The PDK used here is IHP SG13G2 with a modified .lib file: the timing, capacitance and power values were changed, while the .lef, .gds and wire RC files are unchanged. All results below are for the modified .lib, and differ from what the original PDK gives.

<file path="config.mk">
export PLATFORM = ihp-sg13g2
export DESIGN_NAME = ram256_arbiter_flat
export DESIGN_NICKNAME = d
export VERILOG_FILES = /design/src/rtl/ram256_arbiter_if.sv /design/src/rtl/ram256_arbiter.sv /design/src/flat_wrapper.sv
export SDC_FILE = /design/constraint.sdc
export NUM_CORES = 1
export LEC_CHECK = 0
export BUFFER_PORTS_ARGS = -buffer_cell sg13g2_buf_2
export CAP_MARGIN = 10
export CORE_MARGIN = 20
export CORE_UTILIZATION = 40
export CTS_CLUSTER_SIZE = 7
export DETAILED_ROUTE_END_ITERATION = 12
export LIB_FILES = /design/modified/sg13g2_stdcell_typ_1p20V_25C.lib
export PLACE_DENSITY = 0.77
export SLEW_MARGIN = 5
export SYNTH_ARGS = -nofsm -noshare
export SYNTH_HDL_FRONTEND = slang
export SYNTH_SLANG_ARGS = --single-unit
</file>
<file path="constraint.sdc">
create_clock -name CLK -period 3.12 [get_ports CLK]
set_clock_uncertainty 0.15 [all_clocks]
set_input_delay 0.156 -clock CLK [delete_from_list [all_inputs] [get_ports CLK]]
set_output_delay 0.156 -clock CLK [all_outputs]
set_load 0.01 [all_outputs]
</file>
<file path="src/rtl/ram256_arbiter_if.sv">
// Request, response and RAM-pin bundle for ram256_arbiter.
// slave is the arbiter side; master is the cache/SPI/RAM side.
interface ram256_arbiter_if #(
    parameter int WSIZE = 2
);
    logic                 rd_req;
    logic [7:0]           rd_addr;
    logic                 rd_gnt;
    logic                 rd_valid;
    logic [WSIZE*8-1:0]   rd_data;
    logic                 wr_req;
    logic [7:0]           wr_addr;
    logic [WSIZE*8-1:0]   wr_data;
    logic [WSIZE-1:0]     wr_be;
    logic                 wr_gnt;
    logic                 ram_en;
    logic [WSIZE-1:0]     ram_we;
    logic [7:0]           ram_addr;
    logic [WSIZE*8-1:0]   ram_din;
    logic [WSIZE*8-1:0]   ram_dout;

    modport slave (
        input  rd_req, rd_addr, wr_req, wr_addr, wr_data, wr_be, ram_dout,
        output rd_gnt, rd_valid, rd_data, wr_gnt, ram_en, ram_we, ram_addr, ram_din
    );

    modport master (
        output rd_req, rd_addr, wr_req, wr_addr, wr_data, wr_be, ram_dout,
        input  rd_gnt, rd_valid, rd_data, wr_gnt, ram_en, ram_we, ram_addr, ram_din
    );
endinterface

</file>
<file path="src/rtl/ram256_arbiter.sv">
// Shares the single-port 256-entry cache data RAM between CPU reads and SPI line-fill writes.
// Define RAM_ARB_RR_EN for round-robin contention; default is write-first with starvation override.
module ram256_arbiter #(
    parameter int WSIZE      = 2,
    parameter int STARVE_MAX = 4
) (
    input  logic               CLK,
    input  logic               RST,
    ram256_arbiter_if.slave    bus
);
    localparam int DW = WSIZE * 8;
    localparam logic [3:0] STARVE_LIM = 4'(STARVE_MAX);

    logic          rd_gnt_c;
    logic          wr_gnt_c;
    logic          rd_wins;
    logic          rd_valid_q;
    logic [DW-1:0] hold_q;
    logic [3:0]    starve_cnt;
`ifdef RAM_ARB_RR_EN
    logic          last_wr;
`endif

    always_comb begin
`ifdef RAM_ARB_RR_EN
        rd_wins = last_wr;
`else
        rd_wins = (starve_cnt == STARVE_LIM);
`endif
        rd_gnt_c = !RST && bus.rd_req && (!bus.wr_req || rd_wins);
        wr_gnt_c = !RST && bus.wr_req && !rd_gnt_c;
    end

    assign bus.rd_gnt   = rd_gnt_c;
    assign bus.wr_gnt   = wr_gnt_c;
    assign bus.ram_en   = rd_gnt_c || wr_gnt_c;
    assign bus.ram_we   = wr_gnt_c ? bus.wr_be : '0;
    assign bus.ram_addr = wr_gnt_c ? bus.wr_addr : (rd_gnt_c ? bus.rd_addr : 8'h00);
    assign bus.ram_din  = wr_gnt_c ? bus.wr_data : '0;

    // Reset in the cycle after a grant kills the in-flight read immediately.
    assign bus.rd_valid = rd_valid_q && !RST;
    assign bus.rd_data  = RST ? '0 : (rd_valid_q ? bus.ram_dout : hold_q);

    always_ff @(posedge CLK) begin
        if (RST) begin
            rd_valid_q <= 1'b0;
            hold_q     <= '0;
            starve_cnt <= 4'd0;
`ifdef RAM_ARB_RR_EN
            last_wr    <= 1'b1;
`endif
        end else begin
            rd_valid_q <= rd_gnt_c;
            if (rd_valid_q)
                hold_q <= bus.ram_dout;
            if (!bus.rd_req || rd_gnt_c)
                starve_cnt <= 4'd0;
            else if (starve_cnt != 4'hF)
                starve_cnt <= starve_cnt + 4'd1;
`ifdef RAM_ARB_RR_EN
            if (bus.rd_req && bus.wr_req)
                last_wr <= wr_gnt_c;
`endif
        end
    end
endmodule
</file>
<file path="src/flat_wrapper.sv">
// flat-port wrapper written by rule: the top's interface ports become plain ports
module ram256_arbiter_flat 
#(
    parameter int WSIZE      = 2,
    parameter int STARVE_MAX = 4
)
  (CLK, RST, bus_rd_req, bus_rd_addr, bus_wr_req, bus_wr_addr, bus_wr_data, bus_wr_be, bus_ram_dout, bus_rd_gnt, bus_rd_valid, bus_rd_data, bus_wr_gnt, bus_ram_en, bus_ram_we, bus_ram_addr, bus_ram_din);
  ram256_arbiter_if #(.WSIZE(WSIZE)) bus_i ();
  input  logic CLK;
  input  logic RST;
  input wire logic [$bits(bus_i.rd_req)-1:0] bus_rd_req;
  input wire logic [$bits(bus_i.rd_addr)-1:0] bus_rd_addr;
  input wire logic [$bits(bus_i.wr_req)-1:0] bus_wr_req;
  input wire logic [$bits(bus_i.wr_addr)-1:0] bus_wr_addr;
  input wire logic [$bits(bus_i.wr_data)-1:0] bus_wr_data;
  input wire logic [$bits(bus_i.wr_be)-1:0] bus_wr_be;
  input wire logic [$bits(bus_i.ram_dout)-1:0] bus_ram_dout;
  output wire logic [$bits(bus_i.rd_gnt)-1:0] bus_rd_gnt;
  output wire logic [$bits(bus_i.rd_valid)-1:0] bus_rd_valid;
  output wire logic [$bits(bus_i.rd_data)-1:0] bus_rd_data;
  output wire logic [$bits(bus_i.wr_gnt)-1:0] bus_wr_gnt;
  output wire logic [$bits(bus_i.ram_en)-1:0] bus_ram_en;
  output wire logic [$bits(bus_i.ram_we)-1:0] bus_ram_we;
  output wire logic [$bits(bus_i.ram_addr)-1:0] bus_ram_addr;
  output wire logic [$bits(bus_i.ram_din)-1:0] bus_ram_din;
  assign bus_i.rd_req = bus_rd_req;
  assign bus_i.rd_addr = bus_rd_addr;
  assign bus_i.wr_req = bus_wr_req;
  assign bus_i.wr_addr = bus_wr_addr;
  assign bus_i.wr_data = bus_wr_data;
  assign bus_i.wr_be = bus_wr_be;
  assign bus_i.ram_dout = bus_ram_dout;
  assign bus_rd_gnt = bus_i.rd_gnt;
  assign bus_rd_valid = bus_i.rd_valid;
  assign bus_rd_data = bus_i.rd_data;
  assign bus_wr_gnt = bus_i.wr_gnt;
  assign bus_ram_en = bus_i.ram_en;
  assign bus_ram_we = bus_i.ram_we;
  assign bus_ram_addr = bus_i.ram_addr;
  assign bus_ram_din = bus_i.ram_din;
  ram256_arbiter #(.WSIZE(WSIZE), .STARVE_MAX(STARVE_MAX)) u_core (.CLK(CLK), .RST(RST), .bus(bus_i));
endmodule
</file>
<file path="ihp-sg13g2_excerpts/config.mk">
# Excerpt of ihp-sg13g2/config.mk
# The design's config.mk overrides what is set with ?=.
export DONT_USE_CELLS += \
sg13g2_lgcp_1 \
sg13g2_sighold \
sg13g2_slgcp_1 \
sg13g2_dfrbp_2
export MIN_ROUTING_LAYER    ?= Metal2
export MAX_ROUTING_LAYER    ?= Metal5
</file>
<file path="ihp-sg13g2_excerpts/tech.lef">
# Excerpt of ihp-sg13g2/lef/sg13g2_tech.lef
LAYER Metal1
  TYPE ROUTING ;
  DIRECTION HORIZONTAL ;
  PITCH 0.42 ;
  WIDTH 0.16 ;
END Metal1
LAYER Metal2
  TYPE ROUTING ;
  DIRECTION VERTICAL ;
  PITCH 0.48 ;
  WIDTH 0.20 ;
END Metal2
LAYER Metal3
  TYPE ROUTING ;
  DIRECTION HORIZONTAL ;
  PITCH 0.42 ;
  WIDTH 0.20 ;
END Metal3
LAYER Metal4
  TYPE ROUTING ;
  DIRECTION VERTICAL ;
  PITCH 0.48 ;
  WIDTH 0.20 ;
END Metal4
LAYER Metal5
  TYPE ROUTING ;
  DIRECTION HORIZONTAL ;
  PITCH 0.42 ;
  WIDTH 0.20 ;
END Metal5
# Excerpt of ihp-sg13g2/lef/sg13g2_stdcell.lef
SITE CoreSite
  CLASS CORE ;
  SIZE 0.48 BY 3.78 ;
END CoreSite
</file>
<file path="ihp-sg13g2_excerpts/setRC.tcl">
# Excerpt of ihp-sg13g2/setRC.tcl
# Resistance in kohm and capacitance in pF, per um of wire. Final timing uses extracted values instead.
set_layer_rc -layer Metal2 -resistance 2.53519E-03 -capacitance 1.69121E-04
set_layer_rc -layer Metal3 -resistance 1.54329E-03 -capacitance 1.82832E-04
set_layer_rc -layer Metal4 -resistance 6.31424E-04 -capacitance 1.66454E-04
set_layer_rc -layer Metal5 -resistance 6.84051E-04 -capacitance 8.57431E-05
set_wire_rc -signal -resistance 2.07259E-03 -capacitance 1.73072E-04
set_wire_rc -clock -resistance 2.48603E-03 -capacitance 1.44812E-04
</file>
<file path="ihp-sg13g2_excerpts/modified/cells.lib">
/* Modified .lib (not the original IHP SG13G2 values) */
/* Excerpt of the modified library that the flow read. It holds, for a selection of cell families,
   the type with the most instances after synthesis of run 1. Some cells of the worst setup path
   after synthesis of run 1 are included. Some of that path's arcs have their delay table, with only
   the index points near the path's slews and loads. Further tables are examples, with their first
   few index points only. Other cells, attributes and tables are omitted. */
/* /design/modified/sg13g2_stdcell_typ_1p20V_25C.lib (modified) */
library (sg13g2_stdcell_typ_1p20V_25C) {
  delay_model : table_lookup;
  capacitive_load_unit (1,pf);
  leakage_power_unit : "1pW";
  time_unit : "1ns";
  voltage_unit : "1V";
  input_threshold_pct_fall : 50;
  input_threshold_pct_rise : 50;
  nom_voltage : 1.2;
  output_threshold_pct_fall : 50;
  output_threshold_pct_rise : 50;
  slew_lower_threshold_pct_fall : 20;
  slew_lower_threshold_pct_rise : 20;
  slew_upper_threshold_pct_fall : 80;
  slew_upper_threshold_pct_rise : 80;
  power_lut_template (POWER_7x7ds1) {
    variable_1 : input_transition_time;
    variable_2 : total_output_net_capacitance;
  }
  lu_table_template (TIMING_DELAY_7x7ds1) {
    variable_1 : input_net_transition;
    variable_2 : total_output_net_capacitance;
  }
  power_lut_template (passive_POWER_7x1ds1) {
    variable_1 : input_transition_time;
  }
  cell (sg13g2_a21oi_1) {
    area : 9.072;
    cell_leakage_power : 48.0803;
    pin (Y) {
      direction : "output";
      function : "!((A1*A2)+B1)";
      timing () {
        related_pin : "A1";
        timing_sense : negative_unate;
        timing_type : combinational;
        cell_rise (TIMING_DELAY_7x7ds1) {
          index_1 ("0.0186, 0.0966, 0.174");
          index_2 ("0.001, 0.0234, 0.039");
          values ( \
            "0.0337753, 0.128666, 0.19349", \
            "0.0523064, 0.152037, 0.217166", \
            "0.0624504, 0.171685, 0.237643" \
          );
        }
      }
      internal_power () {
        related_pin : "B1";
        rise_power (POWER_7x7ds1) {
          index_1 ("0.0186, 0.0966, 0.174");
          index_2 ("0.001, 0.0234, 0.039");
          values ( \
            "0.00171973, 0.00206285, 0.0020312", \
            "0.00167415, 0.00187201, 0.00190884", \
            "0.00179224, 0.00181331, 0.00185893" \
          );
        }
      }
    }
    pin (A1) {
      direction : "input";
      capacitance : 0.00370712;
    }
    pin (A2) {
      direction : "input";
      capacitance : 0.00375087;
    }
    pin (B1) {
      direction : "input";
      capacitance : 0.0035403;
    }
  }
  cell (sg13g2_and3_1) {
    area : 12.7008;
    cell_leakage_power : 89.4638;
    pin (X) {
      direction : "output";
      function : "(A*B*C)";
      timing () {
        related_pin : "C";
        timing_sense : positive_unate;
        timing_type : combinational;
        cell_fall (TIMING_DELAY_7x7ds1) {
          index_1 ("0.0186, 0.0966");
          index_2 ("0.001, 0.0234");
          values ( \
            "0.0677423, 0.125252", \
            "0.105446, 0.16366" \
          );
        }
      }
    }
    pin (A) {
      direction : "input";
      capacitance : 0.00306822;
    }
    pin (B) {
      direction : "input";
      capacitance : 0.00304244;
    }
    pin (C) {
      direction : "input";
      capacitance : 0.0030522;
    }
  }
  cell (sg13g2_buf_2) {
    area : 9.072;
    cell_leakage_power : 136.159;
    pin (X) {
      direction : "output";
      function : "A";
    }
    pin (A) {
      direction : "input";
      capacitance : 0.00322169;
    }
  }
  cell (sg13g2_buf_8) {
    area : 23.5872;
    pin (X) {
      direction : "output";
      function : "A";
      timing () {
        related_pin : "A";
        timing_sense : positive_unate;
        timing_type : combinational;
        cell_fall (TIMING_DELAY_7x7ds1) {
          index_1 ("0.0186, 0.0966");
          index_2 ("0.001, 0.1872");
          values ( \
            "0.0712361, 0.1453", \
            "0.113224, 0.188655" \
          );
        }
      }
    }
    pin (A) {
      direction : "input";
      capacitance : 0.0105359;
    }
  }
  cell (sg13g2_dfrbpq_1) {
    area : 48.9888;
    cell_leakage_power : 454.359;
    pin (Q) {
      direction : "output";
      function : "IQ";
      timing () {
        related_pin : "CLK";
        timing_sense : non_unate;
        timing_type : rising_edge;
        cell_rise (TIMING_DELAY_7x7ds1) {
          index_1 ("0.0186, 0.0966");
          index_2 ("0.0234, 0.039");
          values ( \
            "0.212694, 0.254277", \
            "0.249314, 0.291009" \
          );
        }
      }
    }
    pin (CLK) {
      direction : "input";
      capacitance : 0.00340671;
      internal_power () {
        rise_power (passive_POWER_7x1ds1) {
          index_1 ("0.0186, 0.0966, 0.174");
          values ( \
            "0.0111573, 0.0107671, 0.0107938" \
          );
        }
      }
    }
    pin (D) {
      direction : "input";
      capacitance : 0.00174613;
    }
    pin (RESET_B) {
      direction : "input";
      capacitance : 0.00625659;
    }
    ff (IQ,IQN) {
      clear : "RESET_B'";
      clocked_on : "CLK";
      next_state : "D";
    }
  }
  cell (sg13g2_inv_1) {
    area : 5.4432;
    cell_leakage_power : 52.2927;
    pin (Y) {
      direction : "output";
      function : "!(A)";
      timing () {
        related_pin : "A";
        timing_sense : negative_unate;
        timing_type : combinational;
        cell_rise (TIMING_DELAY_7x7ds1) {
          index_1 ("0.0186, 0.0966, 0.174");
          index_2 ("0.001, 0.0234");
          values ( \
            "0.0226212, 0.0933866", \
            "0.0438167, 0.140117", \
            "0.0544052, 0.177133" \
          );
        }
      }
    }
    pin (A) {
      direction : "input";
      capacitance : 0.00295347;
    }
  }
  cell (sg13g2_nand2_1) {
    area : 7.2576;
    cell_leakage_power : 46.31;
    pin (Y) {
      direction : "output";
      function : "!(A*B)";
      timing () {
        related_pin : "A";
        timing_sense : negative_unate;
        timing_type : combinational;
        cell_rise (TIMING_DELAY_7x7ds1) {
          index_1 ("0.0186, 0.0966");
          index_2 ("0.001, 0.0234");
          values ( \
            "0.0199918, 0.0764371", \
            "0.0384609, 0.113971" \
          );
        }
      }
    }
    pin (A) {
      direction : "input";
      capacitance : 0.00383829;
    }
    pin (B) {
      direction : "input";
      capacitance : 0.0039609;
    }
  }
  cell (sg13g2_nor2_2) {
    area : 10.8864;
    pin (Y) {
      direction : "output";
      function : "!(A+B)";
      timing () {
        related_pin : "B";
        timing_sense : negative_unate;
        timing_type : combinational;
        cell_fall (TIMING_DELAY_7x7ds1) {
          index_1 ("0.0186, 0.0966, 0.174");
          index_2 ("0.0234, 0.039");
          values ( \
            "0.0518953, 0.0709098", \
            "0.0948843, 0.11929", \
            "0.123022, 0.154239" \
          );
        }
      }
    }
    pin (A) {
      direction : "input";
      capacitance : 0.00748628;
    }
    pin (B) {
      direction : "input";
      capacitance : 0.00722957;
    }
  }
  cell (sg13g2_nor3_1) {
    area : 9.072;
    cell_leakage_power : 41.837;
    pin (Y) {
      direction : "output";
      function : "!(A+B+C)";
      timing () {
        related_pin : "B";
        timing_sense : negative_unate;
        timing_type : combinational;
        cell_rise (TIMING_DELAY_7x7ds1) {
          index_1 ("0.0186, 0.0966");
          index_2 ("0.001, 0.0234, 0.039");
          values ( \
            "0.0777484, 0.29448, 0.443553", \
            "0.105166, 0.325794, 0.475268" \
          );
        }
      }
      internal_power () {
        related_pin : "C";
        rise_power (POWER_7x7ds1) {
          index_1 ("0.0186, 0.0966, 0.174");
          index_2 ("0.001, 0.0234, 0.039");
          values ( \
            "0.0018361, 0.00203807, 0.0020341", \
            "0.00175266, 0.00190547, 0.00191479", \
            "0.00182546, 0.001871, 0.00188068" \
          );
        }
      }
    }
    pin (A) {
      direction : "input";
      capacitance : 0.00388416;
    }
    pin (B) {
      direction : "input";
      capacitance : 0.00389872;
    }
    pin (C) {
      direction : "input";
      capacitance : 0.0037394;
    }
  }
  cell (sg13g2_o21ai_1) {
    area : 9.072;
    cell_leakage_power : 72.1848;
    pin (Y) {
      direction : "output";
      function : "!((A1+A2)*B1)";
      timing () {
        related_pin : "A1";
        timing_sense : negative_unate;
        timing_type : combinational;
        cell_rise (TIMING_DELAY_7x7ds1) {
          index_1 ("0.0186, 0.0966, 0.174");
          index_2 ("0.001, 0.0234, 0.039");
          values ( \
            "0.0521364, 0.174429, 0.258168", \
            "0.0743717, 0.199705, 0.283664", \
            "0.0888295, 0.221337, 0.305603" \
          );
        }
      }
    }
    pin (A1) {
      direction : "input";
      capacitance : 0.00414701;
    }
    pin (A2) {
      direction : "input";
      capacitance : 0.00410894;
    }
    pin (B1) {
      direction : "input";
      capacitance : 0.00394784;
    }
  }
  cell (sg13g2_or2_1) {
    area : 9.072;
    cell_leakage_power : 60.8944;
    pin (X) {
      direction : "output";
      function : "(A+B)";
      timing () {
        related_pin : "A";
        timing_sense : positive_unate;
        timing_type : combinational;
        cell_rise (TIMING_DELAY_7x7ds1) {
          index_1 ("0.0186, 0.0966, 0.174");
          index_2 ("0.001, 0.0234");
          values ( \
            "0.0529847, 0.115001", \
            "0.0879186, 0.150426", \
            "0.110447, 0.173772" \
          );
        }
      }
    }
    pin (A) {
      direction : "input";
      capacitance : 0.00266625;
    }
    pin (B) {
      direction : "input";
      capacitance : 0.00248089;
    }
  }
  cell (sg13g2_tiehi) {
    area : 7.2576;
    cell_leakage_power : 38.9043;
    pin (L_HI) {
      direction : "output";
      function : "1";
    }
  }
}
</file>
(results with the modified .lib)
# Word-level counts from Yosys, hierarchy flattened
# Cells that the tools add are included.
dict set report totals {
  rom_bits 0
  in_bits 54
  output_inout_bits 46
  regBits 21
  elab_cells 25
  ramBits 0
  memories 0
  latchBits 0
}
dict set report classes {
  div 0
  muxes 6
  magnitude_cmp 0
  n_addsub 1
  n_mul 0
  n_eq_ne 2
  n_shift 0
  reduce_logical 13
  n_bitwise 0
}
# op count
set ops {}
lappend ops {{$mux 16} 3}
lappend ops {{$mux 8} 2}
lappend ops {{$logic_and 1x1->1} 5}
lappend ops {{$add 4x1->4 const B} 1}
lappend ops {{$eq 4x3->1 const B} 1}
lappend ops {{$logic_not 1->1} 4}
lappend ops {{$ne 4x4->1 const B} 1}
lappend ops {{$logic_or 1x1->1} 3}
lappend ops {{$mux 2} 1}
lappend ops {{$reduce_or 2->1} 1}

# Longest topological paths before layout
# Gate-level depths: netlist of run 1.
dict set report logic_depth {
  depth_word 6
  mapped_depth 5
  depth_no_buf 3
}

# Worst setup path before layout of run 1
# OpenSTA, ideal clock, no wires.
dict set report synth_timing {
  kind {reg2out}
  startpoint {register u_core.starve_cnt[0]}
  endpoint {output bus_ram_din[10]}
  n_path_buf 2
  required_ns 2.814
  path_stages_with_launch 6
  t_arrival_ns 0.853
  path_slack_ns 1.961
  path_cell_list {dfrbpq_1 -> nor2_2 -> and3_1 -> buf_8 -> buf_8 -> nor3_1}
}
dict set report synth_via {
  elab_chain_cells 6
}
# item line_no
set synth_rtl {}
lappend synth_rtl {{start, declared} ram256_arbiter.sv:19} ;# logic [3:0] starve_cnt;
lappend synth_rtl {{start signal, assigned} ram256_arbiter.sv:60} ;# starve_cnt <= starve_cnt + 4'd1;
lappend synth_rtl {{$eq 4x3->1} ram256_arbiter.sv:28} ;# rd_wins = (starve_cnt == STARVE_LIM);
lappend synth_rtl {{$logic_or 1x1->1} ram256_arbiter.sv:30} ;# rd_gnt_c = !RST && bus.rd_req && (!bus.wr_req || rd_wins);
lappend synth_rtl {{$logic_and 1x1->1} ram256_arbiter.sv:30}
lappend synth_rtl {{$logic_not 1->1} ram256_arbiter.sv:31} ;# wr_gnt_c = !RST && bus.wr_req && !rd_gnt_c;
lappend synth_rtl {{$logic_and 1x1->1} ram256_arbiter.sv:31}
lappend synth_rtl {{$mux 16} ram256_arbiter.sv:39} ;# assign bus.ram_din = wr_gnt_c ? bus.wr_data : '0;
lappend synth_rtl {{end, declared} flat_wrapper.sv:25} ;# output wire logic [$bits(bus_i.ram_din)-1:0] bus_ram_din;
# Every way passes these cells.

# Final worst setup path of run 1
dict set report layout_timing {
  startpoint {register u_core.starve_cnt[2]}
  endpoint {output bus_ram_addr[4]}
}
dict set report layout_via {
  elab_chain_cells 6
  word_cells_on_any_way 7
  cone_classes {eq/ne: 1; mux: 2; reduce/logical: 4}
}
# item line_no
set layout_rtl {}
lappend layout_rtl {{$eq 4x3->1 *} ram256_arbiter.sv:28}
lappend layout_rtl {{$logic_or 1x1->1 *} ram256_arbiter.sv:30}
lappend layout_rtl {{$logic_and 1x1->1 *} ram256_arbiter.sv:30}
lappend layout_rtl {{$logic_not 1->1} ram256_arbiter.sv:31}
lappend layout_rtl {{$logic_and 1x1->1} ram256_arbiter.sv:31}
lappend layout_rtl {{$mux 8 *} ram256_arbiter.sv:38} ;# assign bus.ram_addr = wr_gnt_c ? bus.wr_addr : (rd_gnt_c ? bus.rd_addr : 8'h00);
lappend layout_rtl {{end, declared} flat_wrapper.sv:24} ;# output wire logic [$bits(bus_i.ram_addr)-1:0] bus_ram_addr;
# Mark *: on every way between the ends. The rest lies on a longest branch, timed or not.

# Use of the excerpt's cells after synthesis of run 1
# cell_type count total_area_um2
set synth_cell_usage {}
lappend synth_cell_usage {a21oi_1 22 199.6}
lappend synth_cell_usage {dfrbpq_1 21 1028.8}
lappend synth_cell_usage {nand2_1 20 145.2}
lappend synth_cell_usage {inv_1 20 108.9}
lappend synth_cell_usage {nor3_1 19 172.4}
lappend synth_cell_usage {buf_2 8 72.6}
lappend synth_cell_usage {buf_8 3 70.8}
lappend synth_cell_usage {o21ai_1 2 18.1}
lappend synth_cell_usage {and3_1 1 12.7}
lappend synth_cell_usage {nor2_2 1 10.9}
lappend synth_cell_usage {or2_1 1 9.1}
lappend synth_cell_usage {tiehi 1 7.3}
lappend synth_cell_usage {{other types (9)} 84 874.5}
lappend synth_cell_usage {total 203 2730.7}

# Slew, load and delay along the worst setup path after synthesis of run 1
# OpenSTA, ideal clock, no wires.
dict set report synth_launch {
  kind {reg2out}
  launch_clock_arrival_ns 0.0000
}
# cell_type arc edge_in_out input_slew_ns output_load_pF cell_delay_ns t_out_ns
set synth_path_arcs {}
lappend synth_path_arcs {dfrbpq_1 {CLK to Q} {rise to rise} 0.0000 0.0330 0.2295 0.2295}
lappend synth_path_arcs {nor2_2 {B to Y} {rise to fall} 0.1359 0.0333 0.1269 0.3564}
lappend synth_path_arcs {and3_1 {C to X} {fall to fall} 0.0889 0.0104 0.1260 0.4824}
lappend synth_path_arcs {buf_8 {A to X} {fall to fall} 0.0439 0.0456 0.1027 0.5851}
lappend synth_path_arcs {buf_8 {A to X} {fall to fall} 0.0375 0.0392 0.0967 0.6818}
lappend synth_path_arcs {nor3_1 {B to Y} {fall to rise} 0.0347 0.0100 0.1708 0.8526}
dict set report synth_path_end {
  t_arrival_ns 0.8526
  required_ns 2.8140
  path_slack_ns 1.9614
}

(results with the modified .lib)
==> metrics.txt, run 1 <==
area occupied by multi-input gates approximately 1400 sq um; worst reg2reg startpoint u_core.starve_cnt[2]$_SDFFE_PP0P_; total Metal4 wirelength after detailed routing approximately 110 um; first-pass GRT wire length around 12000 um; cell accounting for the most synthesized area sg13g2_dfrbpq_1; count of state elements after synthesis 21; largest cells by area after synthesis sg13g2_dfrbpq_1, sg13g2_nand3b_1, sg13g2_a21oi_1; library cell with the highest instance count after synthesis sg13g2_a21oi_1; register area 1030 sq um; number of optimization iterations in the first detailed-route pass 4; post-route worst hold slack between 0.1 and 0.15 ns; Total Power 0.625 mW; internal reg-to-reg setup slack 1.79 ns; total power divided by cell area 153 nW/um^2; number of routed nets with antenna violations 0; clock buffer count from CTS 5; ratio of routed vias to standard cells 5.01; total die area 15000 sq um; highest routing layer actually used Metal4; Die Width 123 um; Nets 403; setup repair after global routing missed its margin false; Period minus WS final 1.95 ns; worst vdd rail ir drop 2.28 mV; Clock Tree Buf Depth 2; io pins 100; Slew Limit Fails 0; post-synthesis xor/xnor area fraction 0%; post-DR wirelength/cell 21.4 um; number of DRC markers after the initial detailed-route iteration 86; Metal2 Wirelength around 4700 um; cell area after technology mapping 2730 sq um; final hold violation count 0; Worst EP arrival 1.64 ns; number of buffers inserted by port buffering 99; Yosys warning total 1; routed length on Metal3 2720 um; layout cell share with drive strength beyond 1 30.9%; worst flop-to-flop path endpoint u_core.rd_valid_q$_SDFF_PP0_; clock network latency to the later pin of the worst-skew pair roughly 0.22 ns; well-tap cell count 0; Yosys cell types 21; standard cell core area 6520 sq um; # rows 21; Worst Setup Path Type reg -> out; endpoint of the worst setup timing path bus_ram_addr[4]; number of clock sinks 21; setup-violating endpoint count in the final report 0; critical-path maximum fanout 8; number of global-route vias before repair 1757; Final HPWL DP 6150 um; run status finished clean; area fraction of the dominant cell type after synthesis 37.7%; Final GP Congestion 0.557; CTS tree built; Simple-Gate Fraction of Synth Area 38.3%; Ant. Diodes 0; portion of the post-synthesis area used by sequential elements 37.7%; pin count of the biggest net entering global routing 9; GR Overflow Total 0; total number of H-tree levels 2; Post-Synthesis Cells approximately 200; post-cts resize count 0; antenna violations before repair 0; crit path from u_core.starve_cnt[2]$_SDFFE_PP0P_; Vias about 1800; final setup TNS 0 ns; Final Routed Wirelength 7490 um; max-fanout violation count 0; # DRC 0; share of the clock period used by the worst path after layout 62.3%; Rel. slew slack 82.3%; most used flip-flop cell after synthesis sg13g2_dfrbpq_1; clock-pin slew on the worst setup and hold paths 0.05 ns; FILL cells 370; dominant combinational cell family by area after synthesis simple AND/OR/NAND/NOR gates; cts hold-fix bufs 16; mean instance size in the synthesized netlist 13.5 sq um; critical path capture point type output port; transition time of the tightest slew-check pin around 0.44 ns; highest clock rate around 510 MHz; root buffer selected by CTS sg13g2_buf_4; top cells by count, synth sg13g2_a21oi_1, sg13g2_dfrbpq_1, sg13g2_inv_1, sg13g2_nand2_1, sg13g2_nor3_1; Compound-Gate Fraction of Synth Area 12.2%; worst min-delay path startpoint u_core.hold_q[3]$_DFF_P_; worst hold-check path type reg -> reg; Setup Buffers After CTS 0; static leakage 119 nW; area growth from synthesis to layout 49.6%; number of max-capacitance violations reported 0; number of cells on the worst reg-to-reg path 4; multiplexer area fraction after synthesis 0%; required time of the worst setup path 2.81 ns; CP Launch Type flip-flop; die height 123 um; effective utilization at floorplan 41.9%; overall global routing resource usage around 6.9%
per-layer routing:
metal	up-vias	GRT usage, %
Metal4	0	0
Metal3	26	9.19
Metal2	750	19.8
Metal1	976	-
Metal5	-	0
cells by family (layout without fill, tap and decap cells):
group	Yosys count	after routing
compound gates	33	33
buf+inv	38	165
flops	21	21
other cells	1	21
simple gates	110	110
state kept, by name (all words and copies together) (netlist names):
signal and cells:
u_core.hold_q 16, u_core.rd_valid_q 1, u_core.starve_cnt 4
stage by stage:
| step | cell area, sq um | worst slack, ns | util (%) | instances |
|---|---|---|---|---|
| 3_3_place_gp | 3720 | 1.48 | 57.2 | 326 |
| 2_1_floorplan | 2880 | 1.96 | - | 223 |
| 6_report | 4090 | 1.17 | 62.7 | 350 |
| 3_5_place_dp | 3720 | 1.43 | 57.2 | 326 |
| 4_1_cts | 4090 | 1.17 | 62.7 | 350 |
| 5_1_grt | 4090 | 1.06 | 62.7 | 350 |
cells in the final DEF (no fill, tap or decap):
master	n
sg13g2_a21o_1	9
sg13g2_and3_1	1
sg13g2_dlygate4sd3_1	16
sg13g2_nand3_1	9
sg13g2_buf_1	22
sg13g2_nor3_1	19
sg13g2_nand3b_1	16
sg13g2_inv_1	20
sg13g2_nand4_1	16
sg13g2_tiehi	21
sg13g2_nand2_1	20
sg13g2_nand2b_1	17
sg13g2_dfrbpq_1	21
sg13g2_a21oi_1	22
sg13g2_or2_1	1
sg13g2_o21ai_1	2
sg13g2_nor2b_1	5
sg13g2_nor2_2	1
sg13g2_buf_2	102
sg13g2_buf_4	5
sg13g2_nor2_1	5
critical path, stage by stage, from the launching register on:
cell and delay, ns:
sg13g2_dfrbpq_1 0.25, sg13g2_nor2b_1 0.36, sg13g2_buf_1 0.28, sg13g2_buf_1 0.22, sg13g2_a21o_1 0.11, sg13g2_nand4_1 0.09
sg13g2_buf_2 0.12
cell type report:
class / count / area share [%]
Multi-Input combinational cell: 143 / 33.7
Inverter: 20 / 2.66
Sequential cell: 21 / 25.2
Clock buffer: 8 / 2.44
Tie cell: 21 / 3.73
Timing Repair Buffer: 137 / 32.3
how the worst min path moves through the flow:
| stage | to | depth (start not counted) | slack (ns) |
|---|---|---|---|
| 2_1_floorplan | u_core.hold_q[0]$_DFF_P_ | 2 | 0.14 |
| 3_3_place_gp | u_core.hold_q[8]$_DFF_P_ | 2 | 0.12 |
| 3_5_place_dp | u_core.hold_q[11]$_DFF_P_ | 2 | 0.13 |
| 4_1_cts | u_core.hold_q[11]$_DFF_P_ | 2 | 0.14 |
| 5_1_grt | u_core.hold_q[2]$_DFF_P_ | 2 | 0.16 |
| 6_report | u_core.hold_q[3]$_DFF_P_ | 2 | 0.14 |
power breakdown:
group | switching [mW] | internal, mW
logic | 0.0560 | 0.0511
clock network | 0.0666 | 0.0726
registers | 0.00260 | 0.376
No activity file was read; power rests on OpenSTA's default activity.
==> run 2, diff against run 1 <==
==> constraint.sdc (replaced) <==
create_clock -name CLK -period 1.9 [get_ports CLK]
set_clock_uncertainty 0.15 [all_clocks]
set_input_delay 0.095 -clock CLK [delete_from_list [all_inputs] [get_ports CLK]]
set_output_delay 0.095 -clock CLK [all_outputs]
set_load 0.01 [all_outputs]
(results with the modified .lib)
==> metrics.txt, run 2 (synthesis results as in run 1) <==
commonest cells after routing, fill and taps aside sg13g2_buf_2, sg13g2_a21oi_1, sg13g2_dfrbpq_1, sg13g2_tiehi; worst-case hold path end point u_core.hold_q[12]$_DFF_P_; least setup slack across all paths after layout 0.150 ns (-1.02 ns); required time of the worst setup path 1.65 ns (-1.16 ns); number of optimization iterations in the first detailed-route pass 4 (unchanged); overall global routing resource usage 6.74% (-0.16 points); post-layout utilization of the core 63.3% (+0.56 points); internal reg-to-reg setup slack 0.60 ns (-1.19 ns); total power divided by cell area 250 nW/um^2 (+63%); worst hold-check path type reg -> reg; number of clock sinks 21 (unchanged); Slew Limit Fails 0 (unchanged); die height 123 um (unchanged); antenna violations before repair 0 (unchanged); Worst Setup Path Type reg -> out; worst flop-to-flop path endpoint u_core.hold_q[1]$_DFF_P_; fraction of power consumed by sequential logic 60.3% (-0.2 points); registers with the most flip-flops u_core.hold_q (16), u_core.starve_cnt (4), u_core.rd_valid_q (1); number of global-route vias before repair 1697 (-3.4%); cells along the critical path nor2b_1 -> and3_1 -> buf_1 -> nor3_1 -> buf_2; # rows 21 (unchanged); number of routed nets with antenna violations 0 (unchanged); number of buffers inserted by port buffering 99 (unchanged); most frequent standard cell in the layout excluding fill and tap cells sg13g2_buf_2; effective utilization at floorplan 41.9% (unchanged); well-tap cell count 0 (unchanged); switching power as a share of total power 20.2% (+0.14 points); Period minus WS final approximately 1.7 ns; final hold violation count 0 (unchanged); number of cells on the worst reg-to-reg path 4 (unchanged); io pins 100 (unchanged); Worst EP arrival 1.50 ns (-0.14 ns); clock buffer count from CTS 5 (unchanged); top register by number of flip-flops u_core.hold_q; setup-violating endpoint count in the final report 0 (unchanged); static leakage 116 nW (-3.0%); total number of H-tree levels 2 (unchanged); proportion of power drawn by combinational gates 17.2% (about the same); post-route insts no fill 352 (+0.57%); Die Width 123 um (unchanged); Nets 405 (+0.50%); # DRC 0 (unchanged); CTS tree built; GR Overflow Total 0 (unchanged); standard cell core area 6520 sq um (unchanged); root buffer selected by CTS sg13g2_buf_4; FILL cells 380 (+2.7%); portion of total power attributed to the clock network 22.5% (+0.2 points); worst setup slack after placement 0.402 ns (-1.03 ns); layout cell share with drive strength beyond 1 31.3% (+0.39 points); setup repair after global routing missed its margin false; clock-pin slew on the worst setup and hold paths 0.05 ns (about the same); worst vdd rail ir drop 2.73 mV (+20%); flip-flop count of the largest register, all copies and words added 16 (unchanged); Final GP Congestion 0.560 (+0.54%); final setup TNS 0 ns (unchanged); number of max-capacitance violations reported 0 (unchanged); Vias 1730 (-1.3%); critical-path maximum fanout 8 (unchanged); Ant. Diodes 0 (unchanged); ratio of routed vias to standard cells 4.91 (-1.8%); Final Routed Wirelength 7350 um (-1.9%); worst hold path stage count 2 (unchanged); clock network latency to the later pin of the worst-skew pair 0.22 ns (about the same); Final HPWL DP 5880 um (-4.3%); CP Launch Type flip-flop; largest stage delay on the critical path 0.34 ns (-0.02 ns); total die area 15000 sq um (unchanged); highest clock rate 571 MHz; number of DRC markers after the initial detailed-route iteration 60 (-30%); first-pass GRT wire length 11300 um (-3.9%); internal cell power 0.822 mW (+65%); transition time of the tightest slew-check pin 0.468 ns (+0.0241 ns); critical path capture point type output port; max-fanout violation count 0 (unchanged); number of cells after detailed placement 326 (unchanged); post-cts resize count 0 (unchanged); post-DR wirelength/cell 20.9 um (-2.5%); pin count of the biggest net entering global routing 9 (unchanged); share of the clock period used by the worst path after layout 92.1%; Net Sw Power 0.208 mW (+66%); area growth from synthesis to layout 51.0%; Rel. slew slack 81.4% (-0.96 points); run status finished clean; Clock Tree Buf Depth 2 (unchanged); worst min-delay path startpoint u_core.hold_q[12]$_DFF_P_; worst reg2reg startpoint u_core.rd_valid_q$_SDFF_PP0_; slowest cell on the critical path sg13g2_nor2b_1
==> run 2: cell count changes in the layout (fill, tap and decap cells not counted) <==
cell	previous run	this run
sg13g2_buf_2	102	104
sg13g2_dlygate4sd3_1	16	18
sg13g2_buf_1	22	20
==> run 2: timing repair <==
action                    4_1_cts  5_1_grt
hold buffers                   18        0
hold endpoints to repair       20        0
setup buffers                   0        0
==> run 2: final cells by class <==
type                       count  area [sq um]  area share (%)
sequential                    21          1030            25.0
timing repair buffer         139          1360            32.9
multi-input combinational    143          1380            33.4
clock buffer                   8          99.8            2.42
inverter                      20           109            2.64
tie                           21           152            3.70
==> run 2: metal layers <==
| layer | up-vias | part of all wire (%) | GRT usage, % | wire length, um |
|---|---|---|---|---|
| Metal1 | 980 | - | - | - |
| Metal2 | 730 | 60 | 19.1 | 4450 |
| Metal3 | 20 | 38 | 9.15 | 2830 |
| Metal4 | 0 | 1.0 | 0 | 77 |
| Metal5 | - | 0 | 0 | 0 |
==> run 2: critical path: cells and delay by family (launching register included) <==
kind / cells / cell delay (ns)
simple gates: 3 / 0.71
flops: 1 / 0.24
buf+inv: 2 / 0.33
==> run 2: power groups by stage <==
| stage | registers (mW) | clock network, mW | logic, mW |
|---|---|---|---|
| floorplan | 0.629 | 0 | 0.0748 |
| global placement | 0.630 | 0 | 0.153 |
| detailed placement | 0.630 | 0 | 0.155 |
| CTS | 0.621 | 0.238 | 0.177 |
| global route | 0.621 | 0.257 | 0.194 |
| finish | 0.621 | 0.231 | 0.177 |
==> run 2: how the worst max path moves through the flow <==
stage                                       from              end  slack [ns]  cells after the start
2_1_floorplan  u_core.starve_cnt[0]$_SDFFE_PP0P_  bus_ram_din[10]        0.80                      5
3_3_place_gp   u_core.starve_cnt[2]$_SDFFE_PP0P_   bus_ram_din[8]        0.45                      5
3_5_place_dp   u_core.starve_cnt[2]$_SDFFE_PP0P_   bus_ram_din[7]        0.40                      5
4_1_cts        u_core.starve_cnt[2]$_SDFFE_PP0P_   bus_ram_din[7]        0.14                      5
5_1_grt        u_core.starve_cnt[2]$_SDFFE_PP0P_   bus_ram_din[7]        0.03                      5
6_report       u_core.starve_cnt[2]$_SDFFE_PP0P_   bus_ram_din[7]        0.15                      5
==> run 2: stage by stage <==
step	power [mW]	hold slack (ns)	instance area, sq um
2_1_floorplan	0.704	0.0746	2880
3_3_place_gp	0.783	0.123	3730
3_5_place_dp	0.785	0.128	3730
4_1_cts	1.04	0.144	4120
5_1_grt	1.07	0.154	4120
6_report	1.03	0.140	4120
==> run 3, diff against run 2 <==
--- a/config.mk
+++ b/config.mk
@@ -13,6 +13,7 @@
 export DETAILED_ROUTE_END_ITERATION = 12
 export LIB_FILES = /design/modified/sg13g2_stdcell_typ_1p20V_25C.lib
 export PLACE_DENSITY = 0.77
+export RECOVER_POWER = 25
 export SLEW_MARGIN = 5
 export SYNTH_ARGS = -nofsm -noshare
 export SYNTH_HDL_FRONTEND = slang
(results with the modified .lib)
==> metrics.txt, run 3 (synthesis results as in run 1) <==
run status finished clean; number of max-capacitance violations reported 0 (unchanged); GR Overflow Total 0 (unchanged); internal reg-to-reg setup slack 0.60 ns (about the same); worst reg2reg startpoint u_core.rd_valid_q$_SDFF_PP0_; ratio of routed vias to standard cells 4.88 (-0.75%); flip-flop count of the largest register, all copies and words added 16 (unchanged); Period minus WS final 1.75 ns (+0.00177 ns); most frequent standard cell in the layout excluding fill and tap cells sg13g2_buf_2; post-cts resize count 0 (unchanged); post-layout utilization of the core 63.2% (-0.084 points); area growth from synthesis to layout 50.8%; Ant. Diodes 0 (unchanged); area occupied by multi-input gates 1380 sq um (unchanged); CTS tree built; overall global routing resource usage 6.74% (unchanged); critical-path maximum fanout 8 (unchanged); number of buffers inserted by port buffering 99 (unchanged); crit path from u_core.starve_cnt[2]$_SDFFE_PP0P_; Rel. slew slack 81.4% (about the same); clock-pin slew on the worst setup and hold paths 0.05 ns (about the same); critical path capture point type output port; layout cell share with drive strength beyond 1 30.4% (-0.85 points); commonest cells after routing, fill and taps aside sg13g2_buf_2, sg13g2_buf_1, sg13g2_a21oi_1; number of optimization iterations in the first detailed-route pass 4 (unchanged); post-route cell area 4120 sq um (-0.13%); setup repair after global routing missed its margin false; number of global-route vias before repair 1697 (unchanged); slowest cell on the critical path sg13g2_nor2b_1; transition time of the tightest slew-check pin 0.467 ns (-0.000573 ns); number of clock sinks 21 (unchanged); registers with the most flip-flops u_core.hold_q (16), u_core.starve_cnt (4), u_core.rd_valid_q (1); largest stage delay on the critical path 0.34 ns (about the same); clock buffer count from CTS 5 (unchanged); final setup TNS 0 ns (unchanged); FILL cells 382 (+0.53%); pin count of the biggest net entering global routing 9 (unchanged); required time of the worst setup path 1.65 ns (about the same); CP Launch Type flip-flop; post-detailed-placement cell area 3730 sq um (unchanged); Final HPWL DP 5880 um (unchanged); highest clock rate 571 MHz (-0.10%); cell type group with the largest total delay on the critical path simple AND/OR/NAND/NOR gates; Final Routed Wirelength 7360 um (+0.11%); root buffer selected by CTS sg13g2_buf_4; antenna violations before repair 0 (unchanged); Setup Buffers After CTS 0 (unchanged); number of cells after detailed placement 326 (unchanged); Slew Limit Fails 0 (unchanged); Clock Tree Buf Depth 2 (unchanged); total die area 15000 sq um (unchanged); number of DRC markers after the initial detailed-route iteration 62 (+3.3%); register area 1030 sq um (unchanged); cts hold-fix bufs 18 (unchanged); total number of H-tree levels 2 (unchanged); crit path buf inv count 2 (unchanged); # DRC 0 (unchanged); effective utilization at floorplan 41.9% (unchanged); least setup slack across all paths after layout 0.148 ns (-0.00177 ns); Vias 1717 (-0.75%); endpoint of the worst setup timing path bus_ram_din[7]; setup-violating endpoint count in the final report 0 (unchanged); die height 123 um (unchanged); share of the clock period used by the worst path after layout 92.2% (+0.093 points); static leakage 115 nW (-0.16%); Worst Setup Path Type reg -> out; total power divided by cell area 250 nW/um^2 (about the same); post-route insts no fill 352 (unchanged); top register by number of flip-flops u_core.hold_q; # rows 21 (unchanged); io pins 100 (unchanged); Final GP Congestion 0.560 (unchanged); worst hold-check path type reg -> reg; first-pass GRT wire length 11300 um (unchanged); Worst EP arrival 1.51 ns (about the same); worst setup slack after placement 0.402 ns (unchanged); Die Width 123 um (unchanged); clock network latency to the later pin of the worst-skew pair 0.22 ns (about the same); Nets 405 (unchanged); worst vdd rail ir drop 2.72 mV (-0.52%); well-tap cell count 0 (unchanged); number of routed nets with antenna violations 0 (unchanged); worst flop-to-flop path endpoint u_core.hold_q[1]$_DFF_P_; Crit. path cell count 5 (unchanged); number of cells on the worst reg-to-reg path 4 (unchanged); final hold violation count 0 (unchanged); standard cell core area 6520 sq um (unchanged); max-fanout violation count 0 (unchanged); cells along the critical path nor2b_1 -> and3_1 -> buf_1 -> nor3_1 -> buf_2; post-DR wirelength/cell 20.9 um (+0.11%)
[run 3: changes by cell type in the layout (fill, tap and decap cells not counted)]
cell,before,now
sg13g2_buf_1,20,23
sg13g2_buf_2,104,101
[run 3: worst register-to-register path, stage by stage (launching register included)]
cell                  delay, ns
sg13g2_dfrbpq_1            0.25
sg13g2_buf_1               0.20
sg13g2_nand2b_1            0.10
sg13g2_a21oi_1             0.06
sg13g2_dlygate4sd3_1       0.44
[run 3: layout make-up]
cell class / count / area share, %
timing repair buffer: 139 / 32.8
inverter: 20 / 2.64
clock buffer: 8 / 2.42
multi-input combinational: 143 / 33.5
sequential: 21 / 25.0
tie: 21 / 3.70
[run 3: metal layers]
metal   up-vias  track usage (%)  wire, um
Metal1      979                -         -
Metal5        -                0         0
Metal4        0                0        72
Metal3       14             9.15      2830
Metal2      724             19.1      4450
[run 3: report_power, final]
part / internal (mW) / switching, mW
sequential: 0.617 / 0.00439
combinational: 0.0852 / 0.0914
clock: 0.119 / 0.112
[run 3: how the worst min path moves through the flow]
stage	startpoint	end	slack, ns	cells after the start
after global placement	u_core.hold_q[1]$_DFF_P_	u_core.hold_q[1]$_DFF_P_	0.12	2
after global routing	u_core.hold_q[4]$_DFF_P_	u_core.hold_q[4]$_DFF_P_	0.15	2
after detailed placement	u_core.hold_q[9]$_DFF_P_	u_core.hold_q[9]$_DFF_P_	0.13	2
after CTS	u_core.hold_q[9]$_DFF_P_	u_core.hold_q[9]$_DFF_P_	0.14	2
after floorplan	bus_ram_dout[0]	u_core.hold_q[0]$_DFF_P_	0.07	2
final	u_core.hold_q[12]$_DFF_P_	u_core.hold_q[12]$_DFF_P_	0.14	2
[run 3: metrics by stage]
stage / hold slack (ns) / power, mW
4_1_cts: 0.144 / 1.04
2_1_floorplan: 0.0746 / 0.704
3_5_place_dp: 0.128 / 0.785
6_report: 0.140 / 1.03
5_1_grt: 0.154 / 1.07
3_3_place_gp: 0.123 / 0.783
